<file path="config.mk">
export PLATFORM = asap7
export DESIGN_NAME = cla_adder_pipe
export DESIGN_NICKNAME = d
export VERILOG_FILES = /design/src/rtl/cla_adder_pipe.sv
export SDC_FILE = /design/constraint.sdc
export NUM_CORES = 1
export LEC_CHECK = 0
export ABC_AREA = 1
export BUFFER_PORTS_ARGS = -buffer_cell BUFx2_ASAP7_75t_R
export CORE_AREA = 1.2 1.2 18.3 18.5
export CORNER = TC
export DETAILED_ROUTE_END_ITERATION = 16
export DIE_AREA = 0 0 19.5 19.7
export PLACE_DENSITY = 0.51
export REMOVE_ABC_BUFFERS = 1
export SLEW_MARGIN = 20
export SYNTH_ARGS = -nofsm -noshare
export SYNTH_HDL_FRONTEND = slang
export SYNTH_SLANG_ARGS = --single-unit
export TNS_END_PERCENT = 5
</file>
<file path="constraint.sdc">
# times in ps, capacitances in fF
create_clock -name i_clk -period 1300 [get_ports i_clk]
set_clock_uncertainty 10 [all_clocks]
set_input_delay 260 -clock i_clk [delete_from_list [all_inputs] [get_ports i_clk]]
set_output_delay 260 -clock i_clk [all_outputs]
set_load 1 [all_outputs]
</file>
<file path="src/rtl/cla_adder_pipe.sv">
// Pipelined carry-lookahead adder/subtractor with valid/ready flow control.
// The block carry chain is cut into STAGES register stages, LSB group first.
module cla_adder_pipe #(
    parameter int WIDTH  = 32,
    parameter int BLOCK  = 4,
    parameter int STAGES = 2
) (
    input  logic             i_clk,
    input  logic             i_rst,
    input  logic             i_valid,
    output logic             o_ready,
    input  logic [WIDTH-1:0] i_a,
    input  logic [WIDTH-1:0] i_b,
    input  logic             i_cin,
    input  logic             i_sub,
    output logic             o_valid,
    input  logic             i_ready,
    output logic [WIDTH-1:0] o_sum,
    output logic             o_cout,
    output logic             o_ovf,
    output logic             o_zero
);

    // Handshake: an operation transfers on i_valid & o_ready; a result transfers
    // on o_valid & i_ready. The whole pipe advances together whenever the output
    // slot is empty or being drained, so o_ready is that advance enable.

    localparam int NB   = WIDTH / BLOCK;
    localparam int LAST = STAGES - 1;

    typedef struct packed {
        logic [WIDTH-1:0] sum;
        logic             cout;
        logic             cmsb;
    } grp_t;

    // First block index and block count of the group resolved by stage s.
    function automatic int grp_lo(input int s);
        return s * (NB / STAGES) + ((s < NB % STAGES) ? s : NB % STAGES);
    endfunction

    function automatic int grp_n(input int s);
        return NB / STAGES + ((s < NB % STAGES) ? 1 : 0);
    endfunction

    // Resolves blocks [lo_blk, lo_blk+n_blk); each block's internal carries are
    // flattened sum-of-products of its generate/propagate terms.
    function automatic grp_t cla_group(
        input logic [WIDTH-1:0] a,
        input logic [WIDTH-1:0] b,
        input logic [WIDTH-1:0] sum_in,
        input logic             cin,
        input int               lo_blk,
        input int               n_blk
    );
        grp_t             r;
        logic             c;
        logic             t;
        logic             pp;
        logic [BLOCK-1:0] g;
        logic [BLOCK-1:0] p;
        logic [BLOCK:0]   cc;
        r.sum  = sum_in;
        r.cout = 1'b0;
        r.cmsb = 1'b0;
        c      = cin;
        g      = '0;
        p      = '0;
        cc     = '0;
        for (int k = 0; k < NB; k++) begin
            if (k >= lo_blk && k < lo_blk + n_blk) begin
                for (int j = 0; j < BLOCK; j++) begin
                    g[j] = a[k*BLOCK+j] & b[k*BLOCK+j];
                    p[j] = a[k*BLOCK+j] ^ b[k*BLOCK+j];
                end
                cc[0] = c;
                for (int j = 0; j < BLOCK; j++) begin
                    t  = 1'b0;
                    pp = 1'b1;
                    for (int i = j; i >= 0; i--) begin
                        t  = t | (g[i] & pp);
                        pp = pp & p[i];
                    end
                    cc[j+1] = t | (pp & c);
                end
                for (int j = 0; j < BLOCK; j++) begin
                    r.sum[k*BLOCK+j] = p[j] ^ cc[j];
                end
                if (k == NB - 1) begin
                    r.cmsb = cc[BLOCK-1];
                end
                c = cc[BLOCK];
            end
        end
        r.cout = c;
        return r;
    endfunction

    logic             en;
    logic             in_v  [STAGES];
    logic [WIDTH-1:0] in_a  [STAGES];
    logic [WIDTH-1:0] in_b  [STAGES];
    logic [WIDTH-1:0] in_s  [STAGES];
    logic             in_c  [STAGES];
    grp_t             grp_d [STAGES];

    logic             v_q   [STAGES];
    logic [WIDTH-1:0] a_q   [STAGES];
    logic [WIDTH-1:0] b_q   [STAGES];
    logic [WIDTH-1:0] s_q   [STAGES];
    logic             c_q   [STAGES];
    logic             ovf_q;
    logic             zero_q;

    assign en = ~v_q[LAST] | i_ready;

    for (genvar s = 0; s < STAGES; s++) begin : g_stage
        localparam int LO = grp_lo(s);
        localparam int N  = grp_n(s);
        if (s == 0) begin : g_first
            // Subtraction enters as A + ~B + 1, so later stages only ever add.
            assign in_v[s] = i_valid;
            assign in_a[s] = i_a;
            assign in_b[s] = i_sub ? ~i_b : i_b;
            assign in_c[s] = i_sub | i_cin;
            assign in_s[s] = '0;
        end else begin : g_next
            assign in_v[s] = v_q[s-1];
            assign in_a[s] = a_q[s-1];
            assign in_b[s] = b_q[s-1];
            assign in_c[s] = c_q[s-1];
            assign in_s[s] = s_q[s-1];
        end
        assign grp_d[s] = cla_group(in_a[s], in_b[s], in_s[s], in_c[s], LO, N);
    end

    always_ff @(posedge i_clk) begin
        if (i_rst) begin
            for (int s = 0; s < STAGES; s++) begin
                v_q[s] <= 1'b0;
                a_q[s] <= '0;
                b_q[s] <= '0;
                s_q[s] <= '0;
                c_q[s] <= 1'b0;
            end
            ovf_q  <= 1'b0;
            zero_q <= 1'b0;
        end else if (en) begin
            for (int s = 0; s < STAGES; s++) begin
                v_q[s] <= in_v[s];
                a_q[s] <= in_a[s];
                b_q[s] <= in_b[s];
                s_q[s] <= grp_d[s].sum;
                c_q[s] <= grp_d[s].cout;
            end
            ovf_q  <= grp_d[LAST].cmsb ^ grp_d[LAST].cout;
            zero_q <= (grp_d[LAST].sum == '0);
        end
    end

    assign o_ready = en;
    assign o_valid = v_q[LAST];
    assign o_sum   = s_q[LAST];
    assign o_cout  = c_q[LAST];
    assign o_ovf   = ovf_q;
    assign o_zero  = zero_q;

endmodule
</file>
==> flow_metrics.py, run 1 <==
metrics = {
    "outcome": {
        "outcome": "finished clean",
    },
    "yosys": {
        "mean_post_synth_cell_area_sq_um": 0.1352,
        "synth_cells": 529,
        "synth_async_sr_flop_share_pct": 0,
        "postSynthRegisterBits": 86,
        "synth-seq-area-share_pct": 35.05,
        "yosysUniqueCellTypes": 33,
        "ys_dominant_reg_cell": "DFFHQNx1_ASAP7_75t_R",
        "synthesis.area_sq_um": 71.54,
        "yosys_warnings": 1,
    },
    "floorplanning": {
        "design.core.area_sq_um": 289.3,
        "initial_core_util_pct": 24.73,
        "rows": 63,
        "floorplan.die.height_microns": 19.70,
        "die_x_microns": 19.50,
        "die_area_sq_um": 384.2,
        "top_level_ports": 107,
    },
    "power_and_ir_drop": {
        "vdd_ir_drop_max_v": 0.0004545,
        "power.density_cell_area_mw_per_mm2": 2638,
        "total_power_draw_uw": 221.6,
        "leakage_nw": 62.06,
    },
    "final_layout": {
        "insertedDiodeCount": 0,
        "fill_cells": 1364,
        "flow.area_growth_from_synthesis_pct": 17.40,
        "post_route_cells_drive_above_1_share_pct": 34.76,
        "finalNetCount": 716,
    },
    "critical_path": {
        "critPathMaxFanout": 33,
        "worst_path_largest_cell_delay_ps": 82,
        "critical_path.n_buffers_inverters": 3,
        "cp_common_cell": "FAx1_ASAP7_75t_R",
        "worstPathRequired_ps": 1342,
        "kind_of_launch_point_of_the_worst_setup_path": "primary input",
        "timing.critical_path.to_type": "flop",
        "timing.critical_path.arrival_ps": 795,
        "critical_path_class": "primary input to flop",
        "timing.critical_path.cells": "BUFx2 > XNOR2x2 > FAx1 > INVx1 > MAJx2 > OAI21x1 > AND3x1 > AO21x1 > AO21x1 > AOI21x1 > FAx1 > OA21x2 > OR3x1 > AOI21x1 > INVx2 > FAx1 > XOR2x2 > AO22x1",
        "cpLargestDelayFamily": "compound AO/OA/AOI/OAI gates",
        "critical-path-slowest-cell": "BUFx2_ASAP7_75t_R",
    },
    "clock_tree": {
        "htree_num_levels": 3,
        "clock_sinks": 86,
        "holdBufCountCts": 0,
        "cts-buffers-inserted": 9,
        "tritoncts": "done",
        "cts-root-to-sink-buffers": 2,
        "worst_skew_pair.late_latency_ps": 67,
        "ctsRootBufferMaster": "BUFx4_ASAP7_75t_R",
        "postCtsSetupRepairBufs": 0,
        "clk_transition_reported_paths_ps": 27,
        "postCtsResizedCells": 0,
    },
    "timing": {
        "fin_worst_hold_slack_ps": 40.66,
        "setup_repair_after_global_routing_missed_its_margin": "false",
        "relSlewSlack_pct": 39.43,
        "report.final.slew_viol_count": 0,
        "setup-violations-final": 0,
        "final_period_minus_worst_setup_slack_ps": 753.2,
        "timing.fmax_mhz": 1328,
        "timing.final.crit_share_pct": 57.94,
        "worst-slew-pin-transition_ps": 193.8,
        "hold_viol": 0,
        "setup_tns_ps": 0,
    },
    "route": {
        "drt.antenna.violating_nets": 0,
        "dr.first_iter.drc_count": 49,
        "vias": 4485,
        "route.detailed.wl_per_inst_microns": 2.007,
        "route.detailed.drc": 0,
        "drt_pre_antenna_iters": 4,
        "postRouteWirelength_microns": 1523,
        "viasPerCell": 5.909,
    },
    "job": {
        "max_capacitance_violation_count": 0,
    },
    "grt": {
        "wire_length_of_the_first_global_routing_pass_microns": 2383,
        "groute.usage.overall_pct": 5.000,
        "vias_in_the_first_global_route": 4513,
        "overflow": 0,
        "grt_max_degree": 60,
    },
    "placed_design": {
        "gp_congestion": 0.5165,
        "hpwl_after_dpl_microns": 1187,
        "place.port_buffers": 106,
    },
    "min_path": {
        "min_path_type": "flop to flop",
    },
}
==> per-layer routing <==
layer | part of all wire [%] | routed length [microns] | global-route usage (%)
M3 | 44 | 673 | 9.241
M5 | 6.2 | 94 | 2.350
M4 | 7.7 | 117 | 1.980
M2 | 42 | 638 | 11.04
M6 | 0 | 0 | 0
M7 | 0 | 0 | 0
==> metrics by stage <==
stage	instance area (sq um)	utilization, %	setup slack, ps	cells
2_1_floorplan	69.85	-	608.1	509
3_3_place_gp	81.44	28.15	465.0	743
3_5_place_dp	81.44	28.15	464.4	743
4_1_cts	84.00	29.03	539.5	759
5_1_grt	84.00	29.03	523.3	759
6_report	84.00	29.03	546.8	759
==> final cells by class <==
| type | count | area (sq um) | area share (%) |
|---|---|---|---|
| clock buffers | 13 | 2.027 | 2.413 |
| flip-flops and latches | 86 | 25.08 | 29.86 |
| well taps | 126 | 3.674 | 4.374 |
| inverters | 118 | 5.263 | 6.266 |
| clock inverters | 3 | 0.5249 | 0.6249 |
| repair buffers | 108 | 7.902 | 9.408 |
| multi-input cells | 305 | 39.53 | 47.06 |
==> power by group <==
part           leakage (nW)  switching [mW]  internal (mW)  total, mW
sequential             19.5         0.00739         0.0907     0.0981
clock                  3.18          0.0300         0.0321     0.0621
combinational          39.4          0.0299         0.0314     0.0613
==> cells by family (layout without fill, tap and decap cells) <==
family                     Yosys count  in the layout  share of synthesized area, %
and+or+nand+nor                     99             99                         13.72
AOI/OAI and AO/OA                  126            126                         22.54
xor gates and xnor gates            60             60                         13.49
buffers and inverters              138            242                         9.700
adders and majority gates           20             20                         5.502
DFF                                 86             86                         35.05
==> placed cells by master, fill, tap and decap left out, types with 4 or more instances in the layout <==
| master | instances |
|---|---|
| NAND3x1_ASAP7_75t_R | 4 |
| BUFx2_ASAP7_75t_R | 106 |
| OAI21x1_ASAP7_75t_R | 16 |
| DFFHQNx1_ASAP7_75t_R | 86 |
| XNOR2x2_ASAP7_75t_R | 23 |
| XOR2x2_ASAP7_75t_R | 35 |
| FAx1_ASAP7_75t_R | 18 |
| OR3x1_ASAP7_75t_R | 4 |
| INVx1_ASAP7_75t_R | 111 |
| INVx2_ASAP7_75t_R | 7 |
| AOI21x1_ASAP7_75t_R | 14 |
| OAI22x1_ASAP7_75t_R | 28 |
| NOR2x2_ASAP7_75t_R | 5 |
| BUFx4_ASAP7_75t_R | 9 |
| AND2x2_ASAP7_75t_R | 14 |
| AND4x1_ASAP7_75t_R | 6 |
| NOR2x1_ASAP7_75t_R | 27 |
| AND3x1_ASAP7_75t_R | 6 |
| AO22x1_ASAP7_75t_R | 51 |
| NAND2x1_ASAP7_75t_R | 25 |
| AO21x1_ASAP7_75t_R | 8 |
==> sequential cells by signal, indices dropped and copies added (netlist names) <==
name and count:
o_ovf 1, s_q 48, o_zero 1, a_q 16, c_q 2, b_q 16, v_q 2
==> worst paths after layout <==
kind / endpoint / from / cells after the start / slack, ps
setup / recovery: s_q[0][13] / i_sub / 18 / 547
hold / removal: s_q[0][47] / s_q[0][47] / 1 / 41
setup reg to reg: o_zero / b_q[0][23] / 16 / 807
hold reg to reg: s_q[0][47] / s_q[0][47] / 1 / 41
==> cell usage after synthesis (4+ instances only) <==
cell,instances,area [sq um]
XNOR2x2_ASAP7_75t_R,23,3.689
NAND3x1_ASAP7_75t_R,4,0.6415
OR3x1_ASAP7_75t_R,4,0.3499
NOR2x1_ASAP7_75t_R,27,2.362
AND4x1_ASAP7_75t_R,6,0.6124
FAx1_ASAP7_75t_R,18,3.674
XOR2x2_ASAP7_75t_R,35,5.613
AOI21x1_ASAP7_75t_R,14,1.633
BUFx2_ASAP7_75t_R,16,1.166
AND3x1_ASAP7_75t_R,6,0.5249
AO22x1_ASAP7_75t_R,51,6.692
AO21x1_ASAP7_75t_R,8,0.6998
INVx2_ASAP7_75t_R,6,0.3499
INVx1_ASAP7_75t_R,112,4.899
DFFHQNx1_ASAP7_75t_R,86,25.08
OAI21x1_ASAP7_75t_R,16,1.866
NAND2x1_ASAP7_75t_R,25,2.187
AND2x2_ASAP7_75t_R,14,1.225
NOR2x2_ASAP7_75t_R,5,0.7290
OAI22x1_ASAP7_75t_R,28,4.082
(Power assumes the default switching activity.)
==> inputs of run 2 (changes only) <==
==> constraint.sdc (replaced) <==
# times in ps, capacitances in fF
create_clock -name i_clk -period 775 [get_ports i_clk]
set_clock_uncertainty 10 [all_clocks]
set_input_delay 155 -clock i_clk [delete_from_list [all_inputs] [get_ports i_clk]]
set_output_delay 155 -clock i_clk [all_outputs]
set_load 1 [all_outputs]
==> run 2 against run 1 <==
Worst hold slack better by 0.26 ps. Routed wire length grew 0.79%. Via count increased by 1.0%. First-iteration DRC count increased by 59%. Register-to-register slack got worse by 530 ps. Setup slack worse by 370 ps. Critical endpoint unchanged.
==> flow_metrics.py, run 2 (same netlist as run 1, synthesis figures left out) <==
metrics = {
    "clock_tree": {
        "cts-root-to-sink-buffers": 2,
        "worst_skew_pair.late_latency_ps": 67,
        "postCtsResizedCells": 0,
        "tritoncts": "done",
        "htree_num_levels": 3,
        "clk_transition_reported_paths_ps": 29,
        "postCtsSetupRepairBufs": 0,
        "clock_sinks": 86,
        "cts-buffers-inserted": 9,
        "holdBufCountCts": 0,
        "ctsRootBufferMaster": "BUFx4_ASAP7_75t_R",
    },
    "final_layout": {
        "post_route_cells_drive_above_1_share_pct": 34.86,
        "flow.area_growth_from_synthesis_pct": 17.73,
        "largest-register": "s_q",
        "largest_register_ff_count": 48,
        "final_common_cell": "INVx1_ASAP7_75t_R",
        "finalNetCount": 717,
        "reg_top3": "s_q: 48 flops, a_q: 16 flops, b_q: 16 flops",
        "insertedDiodeCount": 0,
        "layout_common_cells": "111 x INVx1_ASAP7_75t_R, 106 x BUFx2_ASAP7_75t_R, 86 x DFFHQNx1_ASAP7_75t_R, 51 x AO22x1_ASAP7_75t_R, 35 x XOR2x2_ASAP7_75t_R",
        "finalNonFillerCells": 760,
        "finalCoreUtilization_pct": 29.11,
    },
    "min_path": {
        "hold_depth": 1,
        "min_path_type": "flop to flop",
        "min_delay_worst_endpoint": "s_q[0][44]",
        "min_from": "s_q[0][44]",
    },
    "route": {
        "wirelength_m2_microns": 662,
        "m3RoutedLength_microns": 685,
        "drt.antenna.violating_nets": 0,
        "detailroute.wirelength.m4_microns": 106,
        "dr.first_iter.drc_count": 78,
        "route.detailed.wl_per_inst_microns": 2.020,
        "postRouteWirelength_microns": 1535,
        "drt_pre_antenna_iters": 4,
        "route.detailed.drc": 0,
        "vias": 4532,
        "viasPerCell": 5.963,
    },
    "placed_design": {
        "hpwl_after_dpl_microns": 1212,
        "gp_congestion": 0.5299,
        "dpl.cell_count": 744,
        "place.port_buffers": 106,
        "placement_stage_worst_setup_slack_ps": 97.39,
    },
    "grt": {
        "groute.usage.overall_pct": 4.972,
        "vias_in_the_first_global_route": 4442,
        "wire_length_of_the_first_global_routing_pass_microns": 2379,
        "overflow": 0,
        "grt_max_degree": 60,
    },
    "power_and_ir_drop": {
        "vdd_ir_drop_max_v": 0.0008066,
        "switching_share_pct": 29.99,
        "power.density_cell_area_mw_per_mm2": 4486,
        "total_power_draw_uw": 377.8,
        "leakage_nw": 62.45,
        "power_frac_seq_pct": 43.6,
        "pwr-share-clk_pct": 29.1,
        "p_sw_uw": 113.3,
        "comb_power_share_pct": 27.3,
        "p_int_uw": 264.5,
    },
    "job": {
        "max_capacitance_violation_count": 0,
    },
    "floorplanning": {
        "die_area_sq_um": 384.2,
        "design.core.area_sq_um": 289.3,
        "initial_core_util_pct": 24.73,
        "top_level_ports": 107,
        "rows": 63,
        "die_x_microns": 19.50,
        "floorplan.die.height_microns": 19.70,
    },
    "timing": {
        "setup_tns_ps": 0,
        "timing.final.crit_share_pct": 77.01,
        "final_period_minus_worst_setup_slack_ps": 596.8,
        "relSlewSlack_pct": 38.69,
        "crit_path_setup_slack_layout_ps": 178.2,
        "report.final.slew_viol_count": 0,
        "setup_repair_after_global_routing_missed_its_margin": "false",
        "worst-slew-pin-transition_ps": 196.2,
        "setup-violations-final": 0,
        "timing.fmax_mhz": 1676,
        "hold_viol": 0,
    },
    "critical_path": {
        "cp_common_cell": "FAx1_ASAP7_75t_R",
        "kind_of_launch_point_of_the_worst_setup_path": "primary input",
        "critPathMaxFanout": 16,
        "worst_path_largest_cell_delay_ps": 51,
        "timing.critical_path.to_type": "flop",
        "critical-path-slowest-cell": "XNOR2x2_ASAP7_75t_R",
        "crit-reg2reg-launch": "b_q[0][23]",
        "reg2reg_depth": 16,
        "critical_path_class": "primary input to flop",
        "r2r_end": "o_zero",
        "worstPathRequired_ps": 818,
        "cpLargestDelayFamily": "compound AO/OA/AOI/OAI gates",
        "timing.critical_path.cells": "BUFx2 > XNOR2x2 > FAx1 > INVx1 > MAJx2 > OAI21x1 > AND3x1 > AO21x1 > AO21x1 > AOI21x1 > FAx1 > OA21x2 > OR3x1 > AOI21x1 > INVx2 > FAx1 > XOR2x2 > AO22x1",
        "timing.critical_path.arrival_ps": 640,
        "setup.reg_to_reg.worst_slack_ps": 274,
        "critical_path.n_buffers_inverters": 3,
    },
    "outcome": {
        "outcome": "finished clean",
    },
}
run 2: worst max-delay path by stage:
stage	start	end	slack, ps	cells after the start
CTS	i_sub	s_q[0][13]	174	18
detailed placement	i_sub	s_q[0][13]	97	18
global route	i_sub	s_q[0][13]	155	18
finish	i_sub	s_q[0][13]	178	18
global placement	i_sub	s_q[0][13]	99	18
floorplan	i_b[0]	s_q[0][13]	188	17
run 2: routing by layer:
metal / global-route usage [%] / part of all wire (%) / vias up
M3: 9.093 / 45 / 161
M4: 2.030 / 6.9 / 65
M5: 2.128 / 5.2 / 0
M1: - / - / 1860
M7: 0 / 0 / -
M6: 0 / 0 / 0
M2: 11.21 / 43 / 2446
run 2: area by class of cell:
class	count	area, sq um
fill	1408	205.1
multi-input combinational	305	39.53
sequential	86	25.08
timing repair buffer	109	7.990
inverter	118	5.263
tap	126	3.674
clock buffer	13	2.202
clock inverter	3	0.4957
run 2: power groups by stage:
stage | logic [mW] | registers (mW) | clock network [mW]
after global placement | 0.104 | 0.171 | 0
after floorplan | 0.0809 | 0.169 | 0
after detailed placement | 0.105 | 0.171 | 0
final | 0.103 | 0.165 | 0.110
after global routing | 0.110 | 0.166 | 0.117
after CTS | 0.105 | 0.165 | 0.112
run 2: stage by stage:
| stage | instance area [sq um] | hold slack (ps) |
|---|---|---|
| after floorplan | 69.85 | 39.97 |
| after global placement | 81.53 | 41.38 |
| after detailed placement | 81.53 | 41.91 |
| after CTS | 84.23 | 41.57 |
| after global routing | 84.23 | 43.39 |
| final | 84.23 | 40.92 |
==> inputs of run 3 (changes only) <==
--- a/config.mk
+++ b/config.mk
@@ -11,7 +11,7 @@
 export CORNER = TC
 export DETAILED_ROUTE_END_ITERATION = 16
 export DIE_AREA = 0 0 19.5 19.7
-export PLACE_DENSITY = 0.51
+export PLACE_DENSITY = 0.52
 export REMOVE_ABC_BUFFERS = 1
 export SLEW_MARGIN = 20
 export SYNTH_ARGS = -nofsm -noshare
==> constraint.sdc (replaced) <==
# times in ps, capacitances in fF
create_clock -name i_clk -period 540 [get_ports i_clk]
set_clock_uncertainty 10 [all_clocks]
set_input_delay 108 -clock i_clk [delete_from_list [all_inputs] [get_ports i_clk]]
set_output_delay 108 -clock i_clk [all_outputs]
set_load 1 [all_outputs]
==> run 3 against run 2 <==
Register-to-register slack worse by 230 ps. Routed wire length increased by 2.3%. Flip-flop and latch count stayed put. Global-route usage increased by 0.097 points. Combinational power rose by 49%. Cell count rose by 1.7%. Setup slack worse by 130 ps. Cell area is 0.93% higher. Power up 42%. Critical path type is now flop to flop.
==> flow_metrics.py, run 3 (same netlist as run 1, synthesis figures left out) <==
metrics = {
    "timing": {
        "setup-violations-final": 0,
        "report.final.slew_viol_count": 0,
        "final_period_minus_worst_setup_slack_ps": 494.3,
        "relSlewSlack_pct": 44.85,
        "setup_tns_ps": 0,
        "worst-slew-pin-transition_ps": 176.5,
        "crit_path_setup_slack_layout_ps": 45.72,
        "timing.final.crit_share_pct": 91.53,
        "setup_repair_after_global_routing_missed_its_margin": "false",
        "hold_viol": 0,
        "timing.fmax_mhz": 2023,
        "fin_worst_hold_slack_ps": 41.12,
    },
    "grt": {
        "groute.usage.overall_pct": 5.068,
        "wire_length_of_the_first_global_routing_pass_microns": 2407,
        "overflow": 0,
        "grt_max_degree": 59,
        "vias_in_the_first_global_route": 4669,
    },
    "final_layout": {
        "finalNetCount": 730,
        "post_route_cells_drive_above_1_share_pct": 36.17,
        "flow.area_growth_from_synthesis_pct": 18.83,
        "layout_common_cells": "111 x INVx1_ASAP7_75t_R, 107 x BUFx2_ASAP7_75t_R, 86 x DFFHQNx1_ASAP7_75t_R, 51 x AO22x1_ASAP7_75t_R, 35 x XOR2x2_ASAP7_75t_R",
        "fill_cells": 1377,
        "final_common_cell": "INVx1_ASAP7_75t_R",
        "finalCoreUtilization_pct": 29.38,
        "largest-register": "s_q",
        "insertedDiodeCount": 0,
        "finalNonFillerCells": 773,
        "final_area_sq_um": 85.02,
        "reg_top3": "s_q: 48 flops, a_q: 16 flops, b_q: 16 flops",
        "largest_register_ff_count": 48,
    },
    "clock_tree": {
        "tritoncts": "done",
        "clk_transition_reported_paths_ps": 27,
        "holdBufCountCts": 0,
        "clock_sinks": 86,
        "cts-buffers-inserted": 9,
        "cts-root-to-sink-buffers": 2,
        "ctsRootBufferMaster": "BUFx4_ASAP7_75t_R",
        "worst_skew_pair.late_latency_ps": 67,
        "postCtsResizedCells": 0,
        "postCtsSetupRepairBufs": 0,
        "htree_num_levels": 3,
    },
    "floorplanning": {
        "initial_core_util_pct": 24.73,
        "floorplan.die.height_microns": 19.70,
        "die_area_sq_um": 384.2,
        "design.core.area_sq_um": 289.3,
        "die_x_microns": 19.50,
        "top_level_ports": 107,
        "rows": 63,
    },
    "critical_path": {
        "setup.reg_to_reg.worst_slack_ps": 46,
        "timing.critical_path.to_type": "flop",
        "reg2reg_depth": 15,
        "kind_of_launch_point_of_the_worst_setup_path": "flop",
        "crit-reg2reg-launch": "c_q[0][0]",
        "critPathMaxFanout": 5,
        "timing.critical_path.arrival_ps": 538,
        "critical_path_class": "flop to flop",
        "worstPathRequired_ps": 584,
        "r2r_end": "o_zero",
    },
    "route": {
        "viasPerCell": 6.027,
        "wirelength_m2_microns": 662,
        "detailroute.wirelength.m4_microns": 114,
        "m3RoutedLength_microns": 697,
        "drt_pre_antenna_iters": 4,
        "route.detailed.drc": 0,
        "vias": 4659,
        "drt.antenna.violating_nets": 0,
        "route.detailed.wl_per_inst_microns": 2.031,
        "dr.first_iter.drc_count": 92,
        "postRouteWirelength_microns": 1570,
    },
    "power_and_ir_drop": {
        "vdd_ir_drop_max_v": 0.001758,
        "total_power_draw_uw": 537.3,
        "power.density_cell_area_mw_per_mm2": 6320,
        "leakage_nw": 63.68,
    },
    "placed_design": {
        "dpl.cell_count": 757,
        "hpwl_after_dpl_microns": 1225,
        "place.port_buffers": 106,
        "gp_congestion": 0.5102,
        "dpl_cell_area_sq_um": 82.73,
        "placement_stage_worst_setup_slack_ps": -26.73,
    },
    "min_path": {
        "hold_depth": 1,
        "min_path_type": "flop to flop",
        "min_from": "s_q[0][57]",
        "min_delay_worst_endpoint": "s_q[0][57]",
    },
    "job": {
        "max_capacitance_violation_count": 0,
    },
    "outcome": {
        "outcome": "finished clean",
    },
}
[run 3: cell type report]
| type | count | area, sq um | share of cell area (%) |
|---|---|---|---|
| multi-input combinational | 305 | 39.53 | 46.49 |
| sequential | 86 | 25.08 | 29.50 |
| timing repair buffer | 122 | 9.185 | 10.80 |
| inverter | 118 | 5.263 | 6.191 |
| tap | 126 | 3.674 | 4.322 |
| clock buffer | 13 | 2.070 | 2.435 |
| clock inverter | 3 | 0.2187 | 0.2572 |
[run 3: where the power goes]
part / internal (mW) / switching, mW / total [mW]
Sequential: 0.218 / 0.0175 / 0.236
Combinational: 0.0791 / 0.0743 / 0.153
Clock: 0.0786 / 0.0693 / 0.148
[run 3: per-layer routing]
| metal | share of wire, % | GRT usage [%] |
|---|---|---|
| M2 | 42 | 11.05 |
| M3 | 44 | 9.421 |
| M4 | 7.3 | 2.080 |
| M5 | 6.1 | 2.393 |
| M6 | 0 | 0 |
| M7 | 0 | 0 |
[run 3: worst max-delay path by stage]
stage | slack [ps] | depth (start not counted) | endpoint | start
floorplan | 0.05 | 17 | s_q[0][13] | i_b[0]
global placement | -25 | 18 | s_q[0][13] | i_sub
detailed placement | -27 | 18 | s_q[0][13] | i_sub
CTS | 37 | 15 | o_zero | c_q[0][0]
global route | 15 | 15 | o_zero | c_q[0][0]
finish | 46 | 15 | o_zero | c_q[0][0]
[run 3: worst max-delay path, stage by stage, from the launching register on]
cell and delay (ps):
DFFHQNx1_ASAP7_75t_R 82, AOI21x1_ASAP7_75t_R 26, INVx1_ASAP7_75t_R 16, AOI21x1_ASAP7_75t_R 19
AOI21x1_ASAP7_75t_R 30, FAx1_ASAP7_75t_R 32, FAx1_ASAP7_75t_R 29, INVx1_ASAP7_75t_R 20
FAx1_ASAP7_75t_R 64, AND4x1_ASAP7_75t_R 41, AND3x1_ASAP7_75t_R 28, AND3x1_ASAP7_75t_R 27
NAND2x1_ASAP7_75t_R 11, AOI21x1_ASAP7_75t_R 16, OAI21x1_ASAP7_75t_R 15, OAI21x1_ASAP7_75t_R 13
